**src/rtl/dtw_sync_fifo.sv**
```systemverilog
// Single-clock circular-buffer FIFO between DTW pipeline stages, with occupancy
// count, almost-full/empty flags and sticky error flags. Define DTW_FIFO_PEAK_EN for the peak-occupancy monitor.
module dtw_sync_fifo #(
    parameter int  DEPTH      = 15,
    parameter int  DATA_WIDTH = 32,
    parameter int  AF_THRESH  = 12,
    parameter int  AE_THRESH  = 2,
    localparam int PW         = $clog2(DEPTH),
    localparam int CW         = $clog2(DEPTH + 1)
) (
    input  logic                  clk,
    input  logic                  rst,
    input  logic                  flush,
    input  logic                  wren,
    input  logic [DATA_WIDTH-1:0] i_data,
    input  logic                  rden,
    output logic [DATA_WIDTH-1:0] o_data,
    output logic                  o_valid,
    output logic                  full,
    output logic                  empty,
    output logic                  almost_full,
    output logic                  almost_empty,
    output logic [CW-1:0]         count,
    output logic                  overflow,
    output logic                  underflow,
    input  logic                  clr_err,
    output logic [CW-1:0]         peak
);

    logic [DATA_WIDTH-1:0] mem [DEPTH];

    logic [PW-1:0]         wr_ptr_q, wr_ptr_d;
    logic [PW-1:0]         rd_ptr_q, rd_ptr_d;
    logic [CW-1:0]         count_q, count_d;
    logic [DATA_WIDTH-1:0] o_data_q, o_data_d;
    logic                  o_valid_q, o_valid_d;
    logic                  overflow_q, overflow_d;
    logic                  underflow_q, underflow_d;
    logic                  rd_ok, wr_ok, mem_we;

    function automatic logic [PW-1:0] next_ptr(input logic [PW-1:0] p);
        return (p == PW'(DEPTH - 1)) ? '0 : p + PW'(1);
    endfunction

    assign empty        = (count_q == '0);
    assign full         = (count_q == CW'(DEPTH));
    assign almost_full  = (count_q >= CW'(AF_THRESH));
    assign almost_empty = (count_q <= CW'(AE_THRESH));
    assign count        = count_q;
    assign o_data       = o_data_q;
    assign o_valid      = o_valid_q;
    assign overflow     = overflow_q;
    assign underflow    = underflow_q;

    // A read frees a slot in the same cycle, so a full FIFO can still accept a write alongside it.
    always_comb begin
        rd_ok       = rden & ~empty;
        wr_ok       = wren & (~full | rd_ok);
        mem_we      = 1'b0;
        wr_ptr_d    = wr_ptr_q;
        rd_ptr_d    = rd_ptr_q;
        count_d     = count_q;
        o_data_d    = o_data_q;
        o_valid_d   = 1'b0;
        overflow_d  = overflow_q;
        underflow_d = underflow_q;
        if (flush) begin
            wr_ptr_d = '0;
            rd_ptr_d = '0;
            count_d  = '0;
        end else begin
            if (wr_ok) begin
                mem_we   = 1'b1;
                wr_ptr_d = next_ptr(wr_ptr_q);
            end
            if (rd_ok) begin
                rd_ptr_d  = next_ptr(rd_ptr_q);
                o_data_d  = mem[rd_ptr_q];
                o_valid_d = 1'b1;
            end
            if (wr_ok && !rd_ok) begin
                count_d = count_q + CW'(1);
            end else if (rd_ok && !wr_ok) begin
                count_d = count_q - CW'(1);
            end
            if (clr_err) begin
                overflow_d  = 1'b0;
                underflow_d = 1'b0;
            end
            if (wren && !wr_ok) overflow_d  = 1'b1;
            if (rden && !rd_ok) underflow_d = 1'b1;
        end
    end

    always_ff @(posedge clk or posedge rst) begin
        if (rst) begin
            wr_ptr_q    <= '0;
            rd_ptr_q    <= '0;
            count_q     <= '0;
            o_data_q    <= '0;
            o_valid_q   <= 1'b0;
            overflow_q  <= 1'b0;
            underflow_q <= 1'b0;
        end else begin
            wr_ptr_q    <= wr_ptr_d;
            rd_ptr_q    <= rd_ptr_d;
            count_q     <= count_d;
            o_data_q    <= o_data_d;
            o_valid_q   <= o_valid_d;
            overflow_q  <= overflow_d;
            underflow_q <= underflow_d;
        end
    end

    // Storage is deliberately left unreset; only the pointers define what is valid.
    always_ff @(posedge clk) begin
        if (mem_we) mem[wr_ptr_q] <= i_data;
    end

`ifdef DTW_FIFO_PEAK_EN
    logic [CW-1:0] peak_q, peak_d;

    always_comb begin
        peak_d = peak_q;
        if (flush) begin
            peak_d = '0;
        end else if (count_d > peak_q) begin
            peak_d = count_d;
        end
    end

    always_ff @(posedge clk or posedge rst) begin
        if (rst) peak_q <= '0;
        else     peak_q <= peak_d;
    end

    assign peak = peak_q;
`else
    assign peak = '0;
`endif

endmodule
```
**config.mk**
```make
export PLATFORM = asap7
export DESIGN_NAME = dtw_sync_fifo
export DESIGN_NICKNAME = d
export VERILOG_FILES = /design/src/rtl/dtw_sync_fifo.sv
export SDC_FILE = /design/constraint.sdc
export NUM_CORES = 1
export LEC_CHECK = 0
export BUFFER_PORTS_ARGS = -buffer_cell BUFx3_ASAP7_75t_R
export CAP_MARGIN = 15
export CORE_ASPECT_RATIO = 1.2
export CORE_MARGIN = 2.5
export CORE_UTILIZATION = 60
export CORNER = BC
export CTS_CLUSTER_DIAMETER = 5
export DETAILED_ROUTE_END_ITERATION = 10
export HOLD_SLACK_MARGIN = 15.0
export PLACE_DENSITY_LB_ADDON = 0.05
export RECOVER_POWER = 25
export SLEW_MARGIN = 15
export SYNTH_ARGS = -nofsm -noshare
export SYNTH_HDL_FRONTEND = slang
export SYNTH_SLANG_ARGS = --single-unit
```
**constraint.sdc**
```tcl
# times in ps, capacitances in fF
create_clock -name clk -period 500 [get_ports clk]
set_input_delay 150 -clock clk [delete_from_list [all_inputs] [get_ports clk]]
set_output_delay 150 -clock clk [all_outputs]
set_load 2 [all_outputs]
```
==> results of run 1 <==
==> power by group through the flow <==
stage	logic (mW)	registers, mW	clock network, mW
after floorplan	1.23	2.07	0
after global placement	1.41	2.10	0
after detailed placement	1.42	2.11	0
after CTS	1.42	2.06	2.01
after global routing	1.49	2.07	2.07
final	1.43	2.06	2.01
==> synth_stat cells, drive strengths merged, types with 2 or more instances <==
| master | count |
|---|---|
| AND5 | 2 |
| OR4 | 5 |
| OAI21 | 21 |
| NOR2 | 498 |
| OA211 | 90 |
| NAND2 | 62 |
| OR3 | 23 |
| AO32 | 2 |
| OR2 | 31 |
| AOI22 | 16 |
| AND2 | 151 |
| OA21 | 51 |
| AO21 | 661 |
| OR5 | 3 |
| AO22 | 18 |
| AND4 | 23 |
| AND3 | 12 |
| AO221 | 49 |
| AOI211 | 16 |
| BUF | 245 |
| INV | 120 |
| DFFHQN | 480 |
| DFFASRHQN | 47 |
==> through the flow <==
stage	hold WS, ps	setup WS, ps
global route	40.1	104
floorplan	37.2	191
global placement	38.2	104
detailed placement	38.6	102
finish	38.6	104
CTS	38.8	126
==> worst max-delay path by stage <==
| stage | startpoint | endpoint | slack [ps] |
|---|---|---|---|
| floorplan | rden | mem[2][29]$_DFFE_PP_ | 191 |
| global placement | flush | mem[2][19]$_DFFE_PP_ | 104 |
| detailed placement | flush | mem[2][13]$_DFFE_PP_ | 102 |
| CTS | count[0]$_DFFE_PP0P_ | empty | 126 |
| global route | count[0]$_DFFE_PP0P_ | rd_ptr_q[0]$_DFFE_PP0P_ | 104 |
| finish | count[1]$_DFFE_PP0P_ | o_data[19]$_DFFE_PP0P_ | 104 |
==> final cells by class <==
cell class                 instances  area (µm²)  area share (%)
clock buffer                      72        21.0            5.59
sequential                       527         158            42.1
tap                              194        5.66            1.51
multi-input combinational       1737         165            43.9
timing repair buffer             134        13.1            3.48
tie                               51        2.23           0.595
clock inverter                    30        5.48            1.46
inverter                         120        5.28            1.41
==> sequential cells by signal, indices dropped and copies added (netlist names) <==
name / count
count: 4
mem: 480
o_data: 32
o_valid: 1
overflow: 1
rd_ptr_q: 4
underflow: 1
wr_ptr_q: 4
==> logic make-up (layout without fill, tap and decap cells) <==
| group | Yosys count | in the layout |
|---|---|---|
| simple gates | 811 | 811 |
| flops | 527 | 527 |
| buf+inv | 365 | 356 |
| compound gates | 926 | 926 |
| other cells | 2 | 51 |
==> cells in the final DEF (no fill, tap or decap), types with 3 or more instances in the layout <==
| cell | instances |
|---|---|
| AO21x1 | 548 |
| NOR2x1 | 498 |
| DFFHQNx1 | 480 |
| AND2x2 | 150 |
| INVx1 | 119 |
| AO21x2 | 113 |
| BUFx3 | 106 |
| OA211x2 | 90 |
| NAND2x1 | 61 |
| BUFx16f | 52 |
| OA21x2 | 51 |
| AO221x1 | 49 |
| DFFASRHQNx1 | 47 |
| TIEHIx1 | 47 |
| OR2x2 | 31 |
| BUFx6f | 24 |
| OR3x1 | 23 |
| AND4x1 | 22 |
| OAI21x1 | 21 |
| AO22x1 | 18 |
| AOI211x1 | 16 |
| AOI22x1 | 16 |
| AND3x1 | 12 |
| INVx3 | 10 |
| BUFx2 | 9 |
| CKINVDCx5p33 | 6 |
| OR4x1 | 5 |
| BUFx8 | 5 |
| INVx5 | 5 |
| BUFx12 | 5 |
| TIELOx1 | 4 |
| BUFx24 | 4 |
| CKINVDCx6p67 | 3 |
| INVx8 | 3 |
==> layer usage <==
layer	GRT usage, %	routed length [µm]	share of wire, %	vias up
M5	1.77	170	2.2	0
M6	0	0	0	0
M2	25.1	3000	38	12861
M4	2.32	788	10	143
M3	22.7	3940	50	1333
M1	-	-	-	8784
M7	0	0	0	-
==> summary.md, run 1 <==
| Metric | Value |
|---|---|
| Worst Hold Class | reg -> reg |
| CTS tree | built |
| Core Rows | between 90 and 100 |
| Sw Pwr | about 1.6 mW |
| Max stage delay on crit path | ~120 ps |
| Largest area contributor in the netlist | DFFHQNx1 |
| Grt ovf | 0 |
| RSZ-0062 raised after global routing | false |
| Reg2reg start | count[1]$_DFFE_PP0P_ |
| CP delay by family, top | buffers and inverters |
| Final layout net count | 2663 |
| Gr usage total | 10.7% |
| Port buffer count | 80 |
| Crit path launch type | flop |
| Clock Tree Root | BUFx8 |
| Hold endpoint | o_data[26]$_DFFE_PP0P_ |
| Highest ir drop seen on vdd | around 11 mV |
| CTS Buf Count | 54 |
| Post-Route Utilization | around 65% |
| Crit Path Class | reg -> reg |
| Top_reg_cell synth | DFFHQNx1 |
| CP max-delay cell | INVx1 |
| Critical path cell sequence | AND4x1 -> OR3x1 -> BUFx3 -> INVx1 -> AND4x1 -> AO221x1 |
| Bufs on Longest Clock Path | 3 |
| Die Area | 856 µm² |
| Sequential Power Share | 37.5% |
| Gate Count Post-Synth | between 2000 and 3000 |
| Setup TNS Final | 0 ps |
| Fmax | ~2.5 GHz |
| Synth cell types | 37 |
| Sequential element share of the synthesized area | about 45% |
| Leak Pwr | roughly 240 nW |
| First-pass GRT wire length | approximately 12000 µm |
| Async S/R FF share, synth | between 8 and 9% |
| Final clock skew | ~8.6 ps |
| Crit share post-route | between 70% and 80% |
| Cell Pwr Density | 14700 nW/µm² |
| Headroom to the max-slew limit | between 10 and 15% |
| Wirelength, routed | 7900 µm |
| Worst skew pair latency | slightly below 80 ps |
| Top-area cell type share of the netlist area | ~40% |
| Layout cell share with drive strength beyond 1 | around 25% |
| Number of global-route vias before repair | ~21000 |
| H-tree levels | 2 |
| XOR/XNOR Fraction of Synth Area | 0% |
| Final hold violations | 0 |
| Post-synthesis compound-gate area fraction | about a quarter |
| Die Width | 27.1 µm |
| Worst-path clk slew | 12 ps |
| Switching share of power | between 20% and 30% |
| Internal power | 3.88 mW |
| Setup crit end kind | flop |
| Setup-failing EPs final | 0 |
| Worst-path fanout max | 34 |
| Antenna viol nets, final | 0 |
| Clock network fraction of total power | between 30% and 40% |
| Diodes inserted | 0 |
| DR pass1 iterations | 4 |
| Vias | roughly 23000 |
| Die Ht | about 32 µm |
| Via-to-Cell Ratio | just over 8 |
| Cell count along the critical path | 6 |
| Synth warn | 1 |
| Worst slew pin tran | between 200 and 300 ps |
| Fin. max-slew vios | 0 |
| Critical Path RT | 558 ps |
| Power Total | roughly 5.5 mW |
| Hold path start | o_data[26]$_DFFE_PP0P_ |
| Core Box Area | between 500 and 600 µm² |
| I/O pin count | 85 |
| Final std cells w/o fill | between 2000 and 3000 |
| Avg Cell Area, Syn | ~0.13 µm² |
| Worst reg2reg endpoint | o_data[19]$_DFFE_PP0P_ |
| Area contributors post-synth | DFFHQNx1 (40%), AO21x1 (14%), NOR2x1 (12%) |
| Design Area, Final | about 380 µm² |
| Post-Syn Area | 352 µm² |
| Number of setup buffers added after CTS | 0 |
| Status | completed |
| Resized cells post-CTS | 0 |
| Pin count of the biggest net entering global routing | 93 |
| Worst Path Buf+Inv | 2 |
| DRC Markers | 0 |
| DP HPWL | 4790 µm |
| P&R area growth vs syn | 6.39% |
| Comb power frac | 26.0% |
| Flop2flop setup slack | 104 ps |
| Simple-gate share of the synthesized area | between 20% and 30% |
| Drt wl/cell | 2.76 µm |
| FF-to-FF path depth | 6 |
| Hold path cells | 1 |
| Hold buffer count at cts | 0 |
| Min Tclk post-route | between 300 and 400 ps |
| Critical path data arrival time | around 450 ps |
| Most frequent CP cell | AND4x1 |
| TritonCTS Sinks | between 500 and 600 |
| Inst Count DP | between 2000 and 3000 |
| Synth Register Bits | about 530 |
| Initial core utilization | between 60% and 70% |
| Main combinational cell family by area after synthesis | compound AO/OA/AOI/OAI gates |
| Max-Cap Viols | 0 |
| 1st-iter DRT viols | about 540 |
| Post-DP Area | about 350 µm² |
| Final Wtd Congestion | 0.562 |
| Fill cell count | ~2900 |
| Adder-cell share of the synthesized area | 0% |
Note: power is estimated with default switching activity, not from simulation.
==> run 2: changes to the inputs <==
==> constraint.sdc (replaced) <==
# times in ps, capacitances in fF
create_clock -name clk -period 370 [get_ports clk]
set_input_delay 111 -clock clk [delete_from_list [all_inputs] [get_ports clk]]
set_output_delay 111 -clock clk [all_outputs]
set_load 2 [all_outputs]
==> run 2 against run 1 <==
Effect of this change: critical path depth fell by 4; clock-buffer cell count shrank 3; wire length is 2.4% lower; clock power is 35% higher; cell count up 0.31%; total power grew 35%; highest routed layer unchanged.
==> summary.md, run 2 (synthesis results as in run 1) <==
| Metric | Value |
|---|---|
| DR pass1 iterations | 4 |
| Max-Cap Viols | 0 |
| Crit path launch type | flop |
| Worst setup margin | 40.5 ps |
| RSZ-0062 raised after global routing | false |
| Design Area, Final | between 300 and 400 µm² |
| Leak Pwr | 243 nW |
| Power Total | approximately 7.4 mW |
| Hold path start | o_data[28]$_DFFE_PP0P_ |
| Inst Count DP | between 2000 and 3000 |
| Highest ir drop seen on vdd | 12.3 mV |
| Headroom to the max-slew limit | about a third |
| Wirelength, routed | around 7700 µm |
| Post-DP Area | between 300 and 400 µm² |
| Status | completed |
| Die Area | between 800 and 900 µm² |
| Most common cell after layout, fill and taps aside | AO21x1 |
| Diodes inserted | 0 |
| Initial core utilization | around 61% |
| Port buffer count | 80 |
| Resized cells post-CTS | 0 |
| P&R area growth vs syn | 6.67% |
| H-tree levels | 2 |
| Bufs on Longest Clock Path | 3 |
| Antenna viol nets, final | 0 |
| Hold endpoint | o_data[28]$_DFFE_PP0P_ |
| Layout cell share with drive strength beyond 1 | about a quarter |
| Worst skew pair latency | 78 ps |
| Die Width | between 20 and 30 µm |
| Fin. max-slew vios | 0 |
| CTS Buf Count | 54 |
| DRC Markers | 0 |
| Worst-path clk slew | approximately 11 ps |
| Clock Tree Root | BUFx8 |
| Cell Pwr Density | 19800 nW/µm² |
| Critical Path RT | between 200 and 300 ps |
| Crit share post-route | between 80% and 90% |
| Die Ht | around 32 µm |
| Final std cells w/o fill | about 2900 |
| 1st-iter DRT viols | ~540 |
| Gr usage total | 10.5% |
| Critical path data arrival time | 218 ps |
| Vias | roughly 23000 |
| Final layout net count | about 2700 |
| Crit Path Class | reg -> out |
| First-pass GRT wire length | 11600 µm |
| Highest-count cells in the layout ignoring fill and taps | AO21x1 (548), NOR2x1 (498), DFFHQNx1 (480) |
| Final Wtd Congestion | between 0.5 and 0.6 |
| DP HPWL | between 4000 and 5000 µm |
| Hold path cells | 1 |
| Worst-path fanout max | 12 |
| Setup TNS Final | 0 ps |
| Core Box Area | approximately 580 µm² |
| Via-to-Cell Ratio | 8.02 |
| Critical Path Source | count[0]$_DFFE_PP0P_ |
| Pin count of the biggest net entering global routing | between 100 and 150 |
| Final clock skew | 8.57 ps |
| Max FFs per register | between 400 and 500 |
| Most flop-heavy register | mem |
| Placement Setup Slack | ~56 ps |
| Min Tclk post-route | approximately 330 ps |
| Setup crit end kind | output port |
| Grt ovf | 0 |
| Reg2reg start | count[1]$_DFFE_PP0P_ |
| Flop2flop setup slack | ~63 ps |
| I/O pin count | 85 |
| CTS tree | built |
| Fmax | 3.04 GHz |
| FF-to-FF path depth | 6 |
| Worst reg2reg endpoint | mem[7][19]$_DFFE_PP_ |
| Hold buffer count at cts | 0 |
| Worst Hold Class | reg -> reg |
| Number of setup buffers added after CTS | 0 |
| Setup-failing EPs final | 0 |
| Drt wl/cell | 2.68 µm |
| TritonCTS Sinks | about 530 |
| Worst slew pin tran | around 210 ps |
| Final hold violations | 0 |
| Number of global-route vias before repair | a little over 20000 |
| Core Rows | 97 |
-- run 2: power by group --
group	switching [mW]	internal, mW
Sequential	0.204	2.57
Clock	1.06	1.65
Combinational	0.946	0.999
Total	2.21	5.22
-- run 2: area by class of cell --
cell class	instances	area, µm²
clock buffer	69	20.5
clock inverter	31	6.09
fill	2890	202
inverter	120	5.31
multi-input combinational	1737	165
sequential	527	158
tap	194	5.66
tie	51	2.23
timing repair buffer	145	13.9
-- run 2: worst max-delay path, stage by stage, from the launching register on --
cell,delay (ps)
DFFASRHQNx1,68
AND4x1,49
BUFx3,21
-- run 2: worst max-delay path by stage --
stage	end	slack, ps
final	empty	41
after global routing	empty	34
after detailed placement	mem[14][28]$_DFFE_PP_	56
after floorplan	mem[2][29]$_DFFE_PP_	100
after CTS	empty	38
after global placement	mem[10][3]$_DFFE_PP_	58
-- run 2: through the flow --
step	utilization (%)	hold WS, ps
after floorplan	-	37.2
after global placement	60.5	38.3
after detailed placement	60.5	38.6
after CTS	65.1	38.7
after global routing	65.0	39.7
final	65.0	38.9
-- run 2: routing by layer --
layer	vias up	part of all wire [%]	GRT usage (%)	routed length, µm
M1	8804	-	-	-
M2	12763	37	24.3	2880
M3	1310	50	22.1	3840
M4	161	11	2.50	817
M5	0	2.4	1.81	184
M6	0	0	0	0
M7	-	0	0	0
==> run 3: changes to the inputs <==
--- a/config.mk
+++ b/config.mk
@@ -5,6 +5,7 @@
 export SDC_FILE = /design/constraint.sdc
 export NUM_CORES = 1
 export LEC_CHECK = 0
+export ABC_AREA = 1
 export BUFFER_PORTS_ARGS = -buffer_cell BUFx3_ASAP7_75t_R
 export CAP_MARGIN = 15
 export CORE_ASPECT_RATIO = 1.2
@@ -14,7 +15,7 @@
 export CTS_CLUSTER_DIAMETER = 5
 export DETAILED_ROUTE_END_ITERATION = 10
 export HOLD_SLACK_MARGIN = 15.0
-export PLACE_DENSITY_LB_ADDON = 0.05
+export PLACE_DENSITY = 0.78
 export RECOVER_POWER = 25
 export SLEW_MARGIN = 15
 export SYNTH_ARGS = -nofsm -noshare
==> run 3 against run 2 <==
Effect of this change: synthesized cell count grew 7.5%; wire length rose by 17%; register-to-register slack worse by 27 ps; critical path type is now reg -> reg; largest power group is now the clock network.
==> summary.md, run 3 <==
| Metric | Value |
|---|---|
| Cell Pwr Density | about 21000 nW/µm² |
| Top_reg_cell synth | DFFHQNx1 |
| Most frequent CP cell | NAND2x2 |
| Comb power frac | between 30% and 40% |
| Worst-path fanout max | 34 |
| Crit share post-route | between 90 and 100% |
| Synth warn | 1 |
| Switching share of power | a little under a third |
| Bufs on Longest Clock Path | 3 |
| Antenna viol nets, final | 0 |
| RSZ-0062 raised after global routing | false |
| Diodes inserted | 0 |
| Final layout net count | 2887 |
| DP HPWL | between 5000 and 6000 µm |
| Setup crit end kind | flop |
| Highest-count cells in the layout ignoring fill and taps | OA21x2 (586), DFFHQNx1 (480), AO21x1 (367) |
| Final Wtd Congestion | approximately 0.57 |
| Final hold violations | 0 |
| Worst Hold Class | reg -> reg |
| CTS tree | built |
| Layout cell share with drive strength beyond 1 | a little under a third |
| Placement Setup Slack | around 32 ps |
| Core Rows | ~100 |
| Die Ht | roughly 32 µm |
| Port buffer count | 80 |
| 1st-iter DRT viols | 516 |
| Number of setup buffers added after CTS | 0 |
| Die Width | approximately 28 µm |
| First-pass GRT wire length | 13500 µm |
| Power Total | 8.29 mW |
| Area contributors post-synth | DFFHQNx1 (38%), OA21x2 (16%), AO21x1 (8.7%) |
| Initial core utilization | about 60% |
| Via-to-Cell Ratio | 8.46 |
| Max stage delay on crit path | slightly below 60 ps |
| Top-area cell type share of the netlist area | around two fifths |
| H-tree levels | 2 |
| DRC Markers | 0 |
| Headroom to the max-slew limit | approximately 28% |
| Final clock skew | approximately 9.6 ps |
| Most flop-heavy register | mem |
| Critical path data arrival time | between 300 and 400 ps |
| Post-Syn Area | around 370 µm² |
| Max FFs per register | 480 |
| Fin. max-slew vios | 0 |
| Worst skew pair latency | 80 ps |
| Critical Path Source | count[3]$_DFFE_PP0P_ |
| Critical path cell sequence | NAND2x2 -> OAI21x1 -> AOI21x1 -> AND3x1 -> NAND2x2 -> BUFx2 -> NAND2x1 -> OA21x2 |
| Pin count of the biggest net entering global routing | about 120 |
| Worst-path clk slew | 10 ps |
| P&R area growth vs syn | 7.93% |
| Sequential Power Share | 33.6% |
| Sw Pwr | roughly 2.5 mW |
| Design Area, Final | about 400 µm² |
| Post-DP Area | approximately 370 µm² |
| Vias | ~26000 |
| Worst slew pin tran | 230 ps |
| Grt ovf | 0 |
| Avg Cell Area, Syn | approximately 0.13 µm² |
| Leak Pwr | between 200 and 300 nW |
| Fill cell count | 2995 |
| Clock Tree Root | BUFx8 |
| Most common cell after layout, fill and taps aside | OA21x2 |
| Fmax | between 2 and 3 GHz |
| Resized cells post-CTS | 0 |
| Clock network fraction of total power | approximately a third |
| Internal power | about 5.8 mW |
| Highest ir drop seen on vdd | 8.38 mV |
| Setup-failing EPs final | 0 |
| Crit path launch type | flop |
| Max-Cap Viols | 0 |
| Synth Register Bits | 527 |
| Wirelength, routed | approximately 9100 µm |
| Hold buffer count at cts | 0 |
| DR pass1 iterations | 4 |
| Die Area | 886 µm² |
| Status | completed |
| Core Box Area | 602 µm² |
| Sequential element share of the synthesized area | 42.9% |
| CP max-delay cell | DFFASRHQNx1 |
| Gate Count Post-Synth | roughly 2800 |
| Critical Path RT | approximately 440 ps |
| Gr usage total | between 10% and 20% |
| TritonCTS Sinks | between 500 and 600 |
| Synth cell types | 33 |
| I/O pin count | between 80 and 90 |
| Hold path start | mem[5][20]$_DFFE_PP_ |
| Most instantiated cells after synthesis | OA21x2 (586), DFFHQNx1 (480), AO21x1 (367) |
| Crit Path Class | reg -> reg |
| Drt wl/cell | 2.93 µm |
| Reg2reg start | count[3]$_DFFE_PP0P_ |
| Min Tclk post-route | ~330 ps |
| Setup TNS Final | 0 ps |
| Largest area contributor in the netlist | DFFHQNx1 |
| Most frequent cell after synthesis | OA21x2 |
| Worst setup margin | ~36 ps |
| Async S/R FF share, synth | 8.92% |
| Number of global-route vias before repair | between 20000 and 25000 |
| CTS Buf Count | 57 |
## run 3: routing by layer
| metal | GRT usage [%] | part of all wire, % | routed length [µm] |
|---|---|---|---|
| M2 | 27.5 | 34 | 3110 |
| M3 | 25.0 | 49 | 4450 |
| M4 | 3.24 | 14 | 1310 |
| M5 | 1.81 | 2.1 | 192 |
| M6 | 0 | 0.022 | 2 |
| M7 | 0 | 0 | 0 |
## run 3: worst paths after layout
check                      cells past startpoint                      to  slack (ps)
max                                            8   mem[14][10]$_DFFE_PP_          36
min                                            2    mem[5][20]$_DFFE_PP_          45
max reg2reg                                    8   mem[14][10]$_DFFE_PP_          36
min reg2reg                                    2    mem[5][20]$_DFFE_PP_          45
max in group asynchronous                      3  o_data[17]$_DFFE_PP0P_         226
min in group asynchronous                      3    count[3]$_DFFE_PP0P_          82
## run 3: power by group through the flow
stage               clock (mW)  sequential (mW)  combinational, mW
floorplan                    0             2.82               2.24
global placement             0             2.84               2.60
detailed placement           0             2.85               2.62
CTS                       2.87             2.79               2.64
global route              2.95             2.80               2.72
finish                    2.87             2.79               2.63
## run 3: stage by stage
stage                     utilization [%]  cells  hold WS, ps
after global placement               61.4   2988         44.1
final                                65.9   3096         44.7
after detailed placement             61.4   2988         44.0
after global routing                 65.9   3096         44.4
after CTS                            66.1   3096         43.0
after floorplan                         -   2878         43.2
## run 3: layout make-up
type | instances | area [µm²] | area share (%)
sequential | 527 | 158 | 39.8
timing repair buffer | 156 | 14.6 | 3.67
tie | 51 | 2.23 | 0.562
clock buffer | 77 | 22.3 | 5.62
multi-input combinational | 1875 | 180 | 45.3
inverter | 181 | 8.03 | 2.02
clock inverter | 31 | 6.17 | 1.55
tap | 198 | 5.77 | 1.46
## run 3: critical path: cells and delay by family (launching register included)
kind	cells	cell delay (ps)
AO/OA/AOI/OAI	3	72
flip-flops	1	59
AND/OR/NAND/NOR	4	104
buffers and inverters	1	48
## run 3: cells by family (layout without fill, tap and decap cells)
kind of cell / Yosys count / in the layout / share of synthesized area (%)
AND/OR/NAND/NOR: 781 / 781 / 18.8
XOR/XNOR: 4 / 4 / 0.175
buffers and inverters: 425 / 445 / 8.09
flip-flops: 527 / 527 / 42.9
AO/OA/AOI/OAI: 1089 / 1089 / 29.9
other: 2 / 51 / 0.0238
adder cells (fa/ha/maj): 1 / 1 / 0.0357
